<file path="src/rtl/bcd_pkg.sv">
// bcd_pkg
// Shared types and helpers for the sequential binary-to-BCD converter.
//   bcd_digit_t         one packed BCD nibble
//   bin_to_bcd_state_t  converter FSM states (IDLE, SHIFT, DONE)
//   BCD_NINE            digit value used when a result saturates
//   add3_adjust()       double-dabble correction for a single digit
package bcd_pkg;

  typedef logic [3:0] bcd_digit_t;

  typedef enum logic [1:0] {
    IDLE  = 2'd0,
    SHIFT = 2'd1,
    DONE  = 2'd2
  } bin_to_bcd_state_t;

  localparam bcd_digit_t BCD_NINE = 4'd9;

  // A digit of 5 or more would become >= 10 after the next left shift,
  // so it is pre-biased by 3 to make the shift carry into the next digit.
  function automatic bcd_digit_t add3_adjust(input bcd_digit_t digit);
    if (digit >= 4'd5) begin
      return digit + 4'd3;
    end
    return digit;
  endfunction

endpackage : bcd_pkg

</file>
<file path="src/rtl/bcd_digit_adj.sv">
// bcd_digit_adj
// Combinational add-3 correction for one BCD digit of the double-dabble
// accumulator. One instance is used per digit.
// Ports:
//   digit_in   current accumulator digit
//   digit_out  digit after the add-3 correction (digit + 3 when >= 5)
module bcd_digit_adj
  import bcd_pkg::*;
(
  input  logic [3:0] digit_in,
  output logic [3:0] digit_out
);

  assign digit_out = add3_adjust(digit_in);

endmodule : bcd_digit_adj

</file>
<file path="src/rtl/bin_to_bcd_seq.sv">
// bin_to_bcd_seq
// Sequential double-dabble converter: turns an unsigned BIN_WIDTH-bit value
// into NUM_DIGITS packed BCD digits, one shift step per clock, and presents
// the result (plus its decimal-point bits) to the display stage. Results are
// held stable until the next conversion completes.
//
// Parameters:
//   NUM_DIGITS  number of BCD digits produced (matches display NUM_SEGMENTS)
//   BIN_WIDTH   width of bin_in; also the number of shift cycles
// Ports:
//   clk          clock, rising edge
//   reset        synchronous, active-high reset
//   bin_in       value to convert, sampled on acceptance
//   dp_in        decimal-point bits, sampled on acceptance
//   in_valid     request; accepted when in_valid && in_ready
//   in_ready     high only while idle
//   encoded      registered BCD result, digit 0 is least significant
//   digit_point  registered dp bits belonging to encoded
//   out_valid    one-cycle pulse when a new result first appears
//   overflow     registered; result did not fit in NUM_DIGITS digits
//
// Configuration macro BIN_TO_BCD_SATURATE_EN:
//   defined     out-of-range values give all 9s and overflow = 1
//   undefined   encoded = value mod 10^NUM_DIGITS, overflow stays 0
module bin_to_bcd_seq
  import bcd_pkg::*;
#(
  parameter int NUM_DIGITS = 2,
  parameter int BIN_WIDTH  = 8
) (
  input  logic                       clk,
  input  logic                       reset,
  input  logic [BIN_WIDTH-1:0]       bin_in,
  input  logic [NUM_DIGITS-1:0]      dp_in,
  input  logic                       in_valid,
  output logic                       in_ready,
  output logic [NUM_DIGITS-1:0][3:0] encoded,
  output logic [NUM_DIGITS-1:0]      digit_point,
  output logic                       out_valid,
  output logic                       overflow
);

  localparam int ACC_W = NUM_DIGITS * 4;
  localparam int CNT_W = $clog2(BIN_WIDTH + 1);
  localparam logic [CNT_W-1:0] LAST_COUNT = CNT_W'(BIN_WIDTH - 1);

  bin_to_bcd_state_t state;
  bin_to_bcd_state_t state_next;

  logic [BIN_WIDTH-1:0]  shift_reg;
  logic [NUM_DIGITS-1:0] dp_hold;
  logic [ACC_W-1:0]      acc;
  logic [ACC_W-1:0]      acc_adj;
  logic [CNT_W-1:0]      count;

  // Every digit gets its add-3 correction in parallel before the shift.
  for (genvar g = 0; g < NUM_DIGITS; g++) begin : g_digit
    bcd_digit_adj u_adj (
      .digit_in  (acc[g*4 +: 4]),
      .digit_out (acc_adj[g*4 +: 4])
    );
  end

`ifdef BIN_TO_BCD_SATURATE_EN
  // Any bit pushed out of the top digit means the value is >= 10^NUM_DIGITS.
  logic sticky_carry;
`else
  // The top digit's carry-out is simply dropped, which leaves the lower
  // digits holding value mod 10^NUM_DIGITS.
  logic unused_carry;
  assign unused_carry = acc_adj[ACC_W-1];
`endif

  // State register.
  always_ff @(posedge clk) begin
    if (reset) begin
      state <= IDLE;
    end else begin
      state <= state_next;
    end
  end

  // Next-state logic and the ready flag.
  always_comb begin
    state_next = state;
    in_ready   = 1'b0;
    case (state)
      IDLE: begin
        in_ready = 1'b1;
        if (in_valid) begin
          state_next = SHIFT;
        end
      end
      SHIFT: begin
        if (count == LAST_COUNT) begin
          state_next = DONE;
        end
      end
      DONE: begin
        state_next = IDLE;
      end
      default: begin
        state_next = IDLE;
      end
    endcase
  end

  // Conversion datapath and registered outputs. Outputs change only in
  // DONE, so they stay stable for the display stage between conversions.
  always_ff @(posedge clk) begin
    if (reset) begin
      shift_reg    <= '0;
      dp_hold      <= '0;
      acc          <= '0;
      count        <= '0;
      encoded      <= '0;
      digit_point  <= '0;
      out_valid    <= 1'b0;
      overflow     <= 1'b0;
`ifdef BIN_TO_BCD_SATURATE_EN
      sticky_carry <= 1'b0;
`endif
    end else begin
      out_valid <= 1'b0;
      case (state)
        IDLE: begin
          if (in_valid) begin
            shift_reg    <= bin_in;
            dp_hold      <= dp_in;
            acc          <= '0;
            count        <= '0;
`ifdef BIN_TO_BCD_SATURATE_EN
            sticky_carry <= 1'b0;
`endif
          end
        end
        SHIFT: begin
          acc          <= {acc_adj[ACC_W-2:0], shift_reg[BIN_WIDTH-1]};
          shift_reg    <= shift_reg << 1;
          count        <= count + 1'b1;
`ifdef BIN_TO_BCD_SATURATE_EN
          sticky_carry <= sticky_carry | acc_adj[ACC_W-1];
`endif
        end
        DONE: begin
          digit_point <= dp_hold;
          out_valid   <= 1'b1;
`ifdef BIN_TO_BCD_SATURATE_EN
          if (sticky_carry) begin
            encoded  <= {NUM_DIGITS{BCD_NINE}};
            overflow <= 1'b1;
          end else begin
            encoded  <= acc;
            overflow <= 1'b0;
          end
`else
          encoded <= acc;
`endif
        end
        default: begin
        end
      endcase
    end
  end

endmodule : bin_to_bcd_seq

</file>
<file path="config.mk">
export PLATFORM = ihp-sg13g2
export DESIGN_NAME = bin_to_bcd_seq
export DESIGN_NICKNAME = d
export VERILOG_FILES = /design/src/rtl/bcd_pkg.sv /design/src/rtl/bcd_digit_adj.sv /design/src/rtl/bin_to_bcd_seq.sv
export SDC_FILE = /design/constraint.sdc
export NUM_CORES = 1
export LEC_CHECK = 0
export BUFFER_PORTS_ARGS = -buffer_cell sg13g2_buf_2
export CORE_MARGIN = 20
export CORE_UTILIZATION = 35
export DETAILED_ROUTE_END_ITERATION = 8
export GPL_TIMING_DRIVEN = 0
export PLACE_DENSITY = 0.63
export SLEW_MARGIN = 0
export SYNTH_ARGS = -nofsm -noshare
export SYNTH_HDL_FRONTEND = slang
export SYNTH_SLANG_ARGS = --single-unit
export TNS_END_PERCENT = 30
</file>
<file path="constraint.sdc">
create_clock -name clk -period 2.4 [get_ports clk]
set_clock_uncertainty 0.1 [all_clocks]
set_input_delay 0.48 -clock clk [delete_from_list [all_inputs] [get_ports clk]]
set_output_delay 0.48 -clock clk [all_outputs]
set_load 0.005 [all_outputs]
</file>
==> flow_summary.yaml, run 1 <==
logic_synthesis:
  synth_compound_area_share_pct: 15.26
  synth_xor_area_share_pct: 0.4698
  synthCells: 192
  synth_area_sq_mm: 0.003090
  syn_avg_cell_area_sq_um: 16.09
  synth-simple-area-share_pct: 23.20
  ys_types: 29
  ys_ff_latch: 35
  synth_comb_area_leader: "simple AND/OR/NAND/NOR gates"
  synthMuxAreaShare_pct: 0.5872
  yosysWarnings: 1
  ys_seq_area_share_pct: 55.49
worst_setup_path:
  cp-end-kind: "primary output"
  crit_chain: "buf_8 > buf_1 > nor2_1 > buf_2"
  critPathKind: "flip-flop to primary output"
  max_stage_delay_ns: 0.18
  cp.arrival_ns: 0.89
  worstSetupStartpointType: "flip-flop"
  crit_fanout: 8
  required_ns: 1.82
  critPathSlowestCell: "dfrbpq_1"
power_and_ir_drop:
  max-vdd-ir-drop_uv: 1785
  leakage_nw: 303.2
  switching_power_w: 0.0001832
  power_frac_clock_pct: 24.3
  p_total_w: 0.001157
  intPower_w: 0.0009730
  p_sw_share_pct: 15.84
  powerDensity_mw_per_mm2: 305.0
  comb_power_share_pct: 5.4
  seqPwrFrac_pct: 70.3
routing:
  drc: 0
  wl_metal3_microns: 2293
  wirelength_microns: 5594
  top_layer_used: "Metal4"
  first_pass_iters: 4
  wl_metal4_microns: 177
  dr_total_vias: 1446
  via_per_inst: 5.258
  drt_first_iter_violations: 65
  ant_nets: 0
  wire_per_inst_microns: 20.34
  wl_metal2_microns: 3123
grt:
  antenna_found_initial: 0
  grt_pass1_wl_microns: 9079
  grt_pass1_vias: 1473
  grt_max_degree: 9
  overflow: 0
  gr-usage-all-layers_pct: 4.658
final_layout:
  multi_input_area_sq_mm: 0.001221
  num-fill-cells: 538
  diodes: 0
  drive_above_1_share_pct: 14.91
  area_delta_synth_final_pct: 22.72
  seqCellArea_sq_mm: 0.001715
  fin_nets: 285
floorplan:
  row_count: 24
  die_area_sq_mm: 0.01795
  coreArea_sq_mm: 0.008491
  die_x_microns: 134.0
  ioPinCount: 26
  start_util_pct: 36.39
  tap_cells: 0
  die_h_microns: 134.0
place:
  portBuffers: 24
  hpwlAfterDp_microns: 4323
  place_congestion: 0.4637
cts:
  ctsHtreeMaxLevel: 3
  clkTransAtPathRegs_ns: 0.04
  cts_tree: "done"
  insertion_delay_ns: 0.22
  ctsResizeCount: 0
  cts_setup_buffers: 0
  cts_sinks: 35
  cts_hold_buffers: 0
  numCtsBuffers: 9
  clockBufferDepth: 2
  root_buffer: "buf_4"
timing:
  maxSlewHeadroom_pct: 91.93
  hold_violations: 0
  tightestPinTransition_ns: 0.2024
  drv_fanout: 0
  setup_viol: 0
  min_period_ns: 1.468
  setup_tns_ns: 0
  post-route-period-util_pct: 61.16
  grt_setup_unrepaired: "false"
  fmax_ghz: 0.6813
  drv_slew: 0
status:
  status: "complete, no violations"
hold_path:
  holdCritPathClass: "flip-flop to flip-flop"
run:
  drv_cap: 0
[power by group through the flow]
stage          Combinational [W]  Sequential (W)  Clock [W]
2_1_floorplan          0.0000405        0.000820          0
4_1_cts                0.0000614        0.000813   0.000291
3_5_place_dp           0.0000611        0.000822          0
6_report               0.0000623        0.000813   0.000281
3_3_place_gp           0.0000581        0.000822          0
5_1_grt                0.0000716        0.000814   0.000314
[logic make-up after synthesis]
| logic type | count (synthesis) |
|---|---|
| xor gates and xnor gates | 1 |
| other | 2 |
| muxes | 1 |
| buffers and inverters | 18 |
| and+or+nand+nor | 88 |
| AOI/OAI and AO/OA | 47 |
| DFF | 35 |
[worst max-delay path: cells and delay by family, from the launching register on]
kind / cells / cell delay (ns)
buf+inv: 3 / 0.33
flops: 1 / 0.18
simple gates: 1 / 0.15
[synthesized netlist by cell type]
library cell,count,area [sq um]
or2_1,4,36.29
nor4_1,4,43.55
buf_1,7,50.80
inv_2,1,7.258
tielo,1,7.258
nor2_1,24,174.2
a22oi_1,5,54.24
or3_1,1,12.70
a21o_1,1,12.70
mux2_1,1,18.14
nand2b_2,1,14.52
dfrbpq_1,35,1715
nand3_1,6,54.43
buf_8,1,23.59
nand2_2,1,10.89
a221oi_1,5,72.58
o21ai_1,15,136.1
xor2_1,1,14.52
buf_4,1,14.52
nand2_1,38,275.8
nor2_2,1,10.89
nor3_1,3,27.22
inv_1,8,43.55
a21oi_1,20,181.4
tiehi,1,7.258
a21oi_2,1,14.52
nand3b_1,1,12.70
nor3_2,1,16.33
nand2b_1,3,27.22
[final timing paths]
path	from	to	slack, ns	depth (start not counted)
max	state[1]$_SDFFE_PP0P_	in_ready	0.93	4
min	encoded[5]$_SDFFE_PP0P_	encoded[5]$_SDFFE_PP0P_	0.20	2
max reg2reg	state[1]$_SDFFE_PP0P_	count[3]$_SDFFE_PP0P_	1.01	8
min reg2reg	encoded[5]$_SDFFE_PP0P_	encoded[5]$_SDFFE_PP0P_	0.20	2
[through the flow]
step / setup WS, ns / utilization, % / cell area [sq um] / hold slack, ns / instances
after global placement: 1.070 / 41.86 / 3554 / 0.1883 / 250
after CTS: 0.9200 / 44.66 / 3792 / 0.2000 / 275
final: 0.9321 / 44.66 / 3792 / 0.1983 / 275
after global routing: 0.8692 / 44.66 / 3792 / 0.2200 / 275
after detailed placement: 0.9369 / 42.80 / 3634 / 0.1892 / 261
after floorplan: 1.255 / - / 3337 / 0.1732 / 226
[final cells by class]
class	instances	area share (%)
multi-input cells	137	32.20
clock buffers	9	3.445
repair buffers	35	7.847
flip-flops and latches	35	45.22
plain buffers	9	2.344
inverters	9	1.340
clock inverters	5	0.7177
tie cells	36	6.890
[per-layer routing]
metal | up-vias | track usage (%)
Metal5 | - | 0
Metal4 | 0 | 0
Metal3 | 22 | 6.711
Metal2 | 617 | 12.71
Metal1 | 807 | -
[layout by cell type, fill, tap and decap left out, drive strengths merged, types with 4 or more instances in the layout]
cell    synthesis  final
a21oi          21     21
a221oi          5      5
a22oi           5      5
buf             9     53
dfrbpq         35     35
inv             9     14
nand2          39     39
nand2b          4      4
nand3           6      6
nor2           25     25
nor3            4      4
nor4            4      4
o21ai          15     15
or2             4      4
tiehi           1     35
Power figures use the tool's default switching activity.
==> run 2, diff against run 1 <==
--- a/config.mk
+++ b/config.mk
@@ -10,7 +10,7 @@
 export CORE_UTILIZATION = 35
 export DETAILED_ROUTE_END_ITERATION = 8
 export GPL_TIMING_DRIVEN = 0
-export PLACE_DENSITY = 0.63
+export PLACE_DENSITY = 0.65
 export SLEW_MARGIN = 0
 export SYNTH_ARGS = -nofsm -noshare
 export SYNTH_HDL_FRONTEND = slang
==> constraint.sdc (replaced) <==
create_clock -name clk -period 1.28 [get_ports clk]
set_clock_uncertainty 0.1 [all_clocks]
set_input_delay 0.256 -clock clk [delete_from_list [all_inputs] [get_ports clk]]
set_output_delay 0.256 -clock clk [all_outputs]
set_load 0.005 [all_outputs]
==> flow_summary.yaml, run 2 (synthesis results as in run 1) <==
worst_setup_path:
  rrSetupSlack_ns: 0.07
  cp-end-kind: "flip-flop"
  worst-path-buf-inv: 3
  timing.rr.end: "count[2]$_SDFFE_PP0P_"
  required_ns: 1.27
  critPathKind: "flip-flop to flip-flop"
  cp.arrival_ns: 1.20
  cp-startpoint: "state[1]$_SDFFE_PP0P_"
  worst_r2r_path_depth: 7
  worstSetupStartpointType: "flip-flop"
  max_stage_delay_ns: 0.18
  critPathSlowestCell: "dfrbpq_1"
  critPathTopFamily: "simple AND/OR/NAND/NOR gates"
  crit_fanout: 8
  reg2reg_from: "state[1]$_SDFFE_PP0P_"
  crit_chain: "buf_8 > buf_2 > nand2b_2 > or2_1 > buf_4 > or3_1 > o21ai_1"
grt:
  antenna_found_initial: 0
  gr-usage-all-layers_pct: 4.624
  grt_max_degree: 9
  grt_pass1_wl_microns: 8820
  grt_pass1_vias: 1441
  overflow: 0
final_layout:
  area_delta_synth_final_pct: 23.61
  final_common_cell: "nand2_1"
  fin_nets: 286
  final-instance-count-excl-fill: 276
  drive_above_1_share_pct: 16.67
  num-fill-cells: 534
  diodes: 0
  fin_util_pct: 44.98
  final_cell_mix: "nand2_1 (38), dfrbpq_1 (35), tiehi (35)"
cts:
  ctsHtreeMaxLevel: 3
  clkTransAtPathRegs_ns: 0.04
  numCtsBuffers: 9
  root_buffer: "buf_4"
  clockBufferDepth: 2
  cts_sinks: 35
  cts_tree: "done"
  insertion_delay_ns: 0.22
place:
  portBuffers: 24
  place_congestion: 0.4557
  dp_cells: 261
  hpwlAfterDp_microns: 4315
routing:
  via_per_inst: 5.163
  wire_per_inst_microns: 20.10
  wirelength_microns: 5547
  drc: 0
  drt_first_iter_violations: 79
  wl_metal2_microns: 3133
  wl_metal4_microns: 129
  dr_total_vias: 1425
  ant_nets: 0
  wl_metal3_microns: 2284
  first_pass_iters: 4
power_and_ir_drop:
  max-vdd-ir-drop_uv: 2899
  powerDensity_mw_per_mm2: 567.9
  leakage_nw: 304.1
timing:
  post-route-period-util_pct: 94.45
  fmax_ghz: 0.8272
  drv_fanout: 0
  setup_viol: 0
  min_period_ns: 1.209
  grt_setup_unrepaired: "false"
  hold_violations: 0
  drv_slew: 0
  tightestPinTransition_ns: 0.1981
  maxSlewHeadroom_pct: 92.10
floorplan:
  row_count: 24
  tap_cells: 0
  die_area_sq_mm: 0.01795
  ioPinCount: 26
  coreArea_sq_mm: 0.008491
  die_h_microns: 134.0
  die_x_microns: 134.0
  start_util_pct: 36.39
run:
  drv_cap: 0
hold_path:
  hold_path_depth: 3
  min-delay-start: "dp_in[0]"
  holdCritPathClass: "input port to flip-flop"
  hold-path-endpoint: "dp_hold[0]$_SDFFE_PP0P_"
status:
  status: "complete, no violations"
-- run 2: area by class of cell --
cell class	instances	area, sq um	share of cell area [%]
sequential	35	1715	44.89
multi-input combinational	137	1221	31.97
clock inverter	5	27.22	0.7126
inverter	9	50.80	1.330
buffer	9	88.91	2.328
tie	36	261.3	6.841
clock buffer	9	130.6	3.420
timing repair buffer	36	324.8	8.504
-- run 2: power by group --
| group | switching (W) | internal [W] |
|---|---|---|
| clock | 0.000257 | 0.000269 |
| combinational | 0.0000728 | 0.0000451 |
| sequential | 0.0000128 | 0.00151 |
-- run 2: worst max path at each step --
stage               cells past startpoint  slack [ns]                         to
global route                            4       0.002                   in_ready
floorplan                               6        0.30      count[2]$_SDFFE_PP0P_
global placement                        4        0.17  shift_reg[0]$_SDFFE_PP0P_
finish                                  7        0.07      count[2]$_SDFFE_PP0P_
detailed placement                      8        -0.1    encoded[1]$_SDFFE_PP0P_
CTS                                     8      0.0004      count[2]$_SDFFE_PP0P_
-- run 2: timing repair --
item / 4_1_cts / 5_1_grt
endpoints found under the setup margin: 24 / 25
hold buffers: 0 / 0
gates resized for setup: 3 / 4
setup buffers: 0 / 1
-- run 2: tightest hold or removal path, delay by kind of cell --
family	cells	cell delay (ns)
buffers and inverters	1	0.06
and+or+nand+nor	1	0.03
AOI/OAI and AO/OA	1	0.05
-- run 2: layer usage --
metal	global-route usage [%]	vias to the layer above	part of all wire, %
Metal1	-	810	-
Metal2	12.58	603	56
Metal3	6.691	12	41
Metal4	0	0	2.3
Metal5	0	-	0
-- run 2: metrics by stage --
| step | instance area [sq um] | setup TNS, ns | setup slack, ns | power, W | hold slack [ns] |
|---|---|---|---|---|---|
| 3_3_place_gp | 3554 | 0 | 0.1727 | 0.001650 | 0.1878 |
| 5_1_grt | 3819 | 0 | 0.002051 | 0.002254 | 0.09179 |
| 3_5_place_dp | 3634 | -1.244 | -0.09880 | 0.001657 | 0.1894 |
| 6_report | 3819 | 0 | 0.07106 | 0.002169 | 0.1106 |
| 4_1_cts | 3798 | 0 | 0.0003968 | 0.002192 | 0.09847 |
| 2_1_floorplan | 3337 | 0 | 0.2995 | 0.001614 | 0.1732 |
==> run 3, diff against run 2 <==
--- a/config.mk
+++ b/config.mk
@@ -6,7 +6,6 @@
 export NUM_CORES = 1
 export LEC_CHECK = 0
 export BUFFER_PORTS_ARGS = -buffer_cell sg13g2_buf_2
-export CORE_MARGIN = 20
 export CORE_UTILIZATION = 35
 export DETAILED_ROUTE_END_ITERATION = 8
 export GPL_TIMING_DRIVEN = 0
==> flow_summary.yaml, run 3 (synthesis results as in run 1) <==
status:
  status: "complete, no violations"
power_and_ir_drop:
  switching_power_w: 0.0003526
  p_total_w: 0.002180
  powerDensity_mw_per_mm2: 570.5
  max-vdd-ir-drop_uv: 4923
  leakage_nw: 299.2
  p_sw_share_pct: 16.17
  seqPwrFrac_pct: 69.9
  power_frac_clock_pct: 24.5
  comb_power_share_pct: 5.6
  intPower_w: 0.001827
floorplan:
  coreArea_sq_mm: 0.008491
  die_x_microns: 129.0
  die_h_microns: 129.0
  ioPinCount: 26
  row_count: 24
  die_area_sq_mm: 0.01663
  start_util_pct: 36.39
  tap_cells: 0
place:
  hpwlAfterDp_microns: 4326
  place_ws_ns: -0.1296
  place_congestion: 0.4400
  dp_cells: 261
  portBuffers: 24
timing:
  post-route-period-util_pct: 96.53
  tightestPinTransition_ns: 0.1939
  grt_setup_unrepaired: "true"
  min_period_ns: 1.236
  setup_ws_ns: 0.04438
  maxSlewHeadroom_pct: 92.27
  whs_ns: 0.1030
  setup_tns_ns: 0
  drv_slew: 0
  fmax_ghz: 0.8093
  drv_fanout: 0
  setup_viol: 0
  hold_violations: 0
cts:
  cts_hold_buffers: 0
  insertion_delay_ns: 0.23
  ctsHtreeMaxLevel: 3
  clockBufferDepth: 2
  cts_tree: "done"
  cts_sinks: 35
  numCtsBuffers: 9
  root_buffer: "buf_4"
  clkTransAtPathRegs_ns: 0.04
routing:
  first_pass_iters: 4
  via_per_inst: 5.484
  wirelength_microns: 5717
  drt_first_iter_violations: 92
  drc: 0
  dr_total_vias: 1508
  wire_per_inst_microns: 20.79
  ant_nets: 0
final_layout:
  diodes: 0
  drive_above_1_share_pct: 16.73
  final_common_cell: "nand2_1"
  final-instance-count-excl-fill: 275
  area_delta_synth_final_pct: 23.66
  final_cell_mix: "nand2_1 (38), dfrbpq_1 (35), tiehi (35)"
  fin_nets: 285
worst_setup_path:
  critPathKind: "flip-flop to primary output"
  timing.rr.end: "count[2]$_SDFFE_PP0P_"
  rrSetupSlack_ns: 0.07
  critPathSlowestCell: "dfrbpq_1"
  cp.depth: 4
  crit_fanout: 8
  max_stage_delay_ns: 0.18
  cp-end-kind: "primary output"
  required_ns: 0.92
  crit_chain: "buf_8 > buf_2 > nor2_1 > buf_2"
  cp.arrival_ns: 0.88
  worst_r2r_path_depth: 7
  critPathTopFamily: "buffers and inverters"
  crit_top_cell: "buf_2"
  worst-path-buf-inv: 3
  worstSetupStartpointType: "flip-flop"
  reg2reg_from: "state[1]$_SDFFE_PP0P_"
hold_path:
  hold_path_depth: 3
  min-delay-start: "dp_in[0]"
  holdCritPathClass: "input port to flip-flop"
  hold-path-endpoint: "dp_hold[0]$_SDFFE_PP0P_"
grt:
  gr-usage-all-layers_pct: 5.173
  antenna_found_initial: 0
  grt_max_degree: 9
  grt_pass1_vias: 1498
  overflow: 0
  grt_pass1_wl_microns: 9093
run:
  drv_cap: 0
-- run 3: changes by cell type in the layout (fill, tap and decap cells not counted), sizes merged --
cell	change
buf	-1
-- run 3: what timing repair did --
action                     in CTS  in global routing
setup buffers                   0                  0
resized for setup               3                  5
setup endpoints to repair      24                 12
hold endpoints to repair        0                  0
-- run 3: per-layer routing --
metal   up-vias  GRT usage [%]  routed length, microns
Metal4        0         0.1436                     223
Metal1      808              -                       -
Metal5        -              0                       0
Metal2      651          13.79                    3176
Metal3       49          7.525                    2317
-- run 3: through the flow --
stage                     area, sq um  util, %
after global routing             3821    45.00
after global placement           3554    41.86
after CTS                        3798    44.72
after detailed placement         3634    42.80
final                            3821    45.00
after floorplan                  3337        -
-- run 3: worst max-delay path by stage --
stage,slack [ns],from,endpoint
2_1_floorplan,0.30,state[1]$_SDFFE_PP0P_,count[2]$_SDFFE_PP0P_
3_3_place_gp,0.18,reset,out_valid$_SDFF_PP0_
3_5_place_dp,-0.13,state[1]$_SDFFE_PP0P_,count[3]$_SDFFE_PP0P_
4_1_cts,0.03,state[1]$_SDFFE_PP0P_,count[3]$_SDFFE_PP0P_
5_1_grt,-0.01,state[1]$_SDFFE_PP0P_,in_ready
6_report,0.04,state[1]$_SDFFE_PP0P_,in_ready
-- run 3: layout make-up --
| cell class | count | area, sq um |
|---|---|---|
| Timing Repair Buffer | 35 | 326.6 |
| Sequential cell | 35 | 1715 |
| Clock buffer | 9 | 130.6 |
| Multi-Input combinational cell | 137 | 1221 |
| Inverter | 9 | 50.80 |
| Fill cell | 557 | 4670 |
| Tie cell | 36 | 261.3 |
| Buffer | 9 | 88.91 |
| Clock inverter | 5 | 27.22 |
-- run 3: power groups by stage --
stage / logic (W) / clock network [W] / registers, W
after floorplan: 0.0000760 / 0 / 0.00154
after global placement: 0.000109 / 0 / 0.00154
after detailed placement: 0.000116 / 0 / 0.00154
after CTS: 0.000118 / 0.000552 / 0.00152
after global routing: 0.000139 / 0.000597 / 0.00152
final: 0.000122 / 0.000534 / 0.00152
-- run 3: worst register-to-register path: cells and delay by family, from the launching register on --
family	cells	stage delay [ns]
flops	1	0.18
simple gates	3	0.48
compound gates	1	0.04
buf+inv	3	0.28
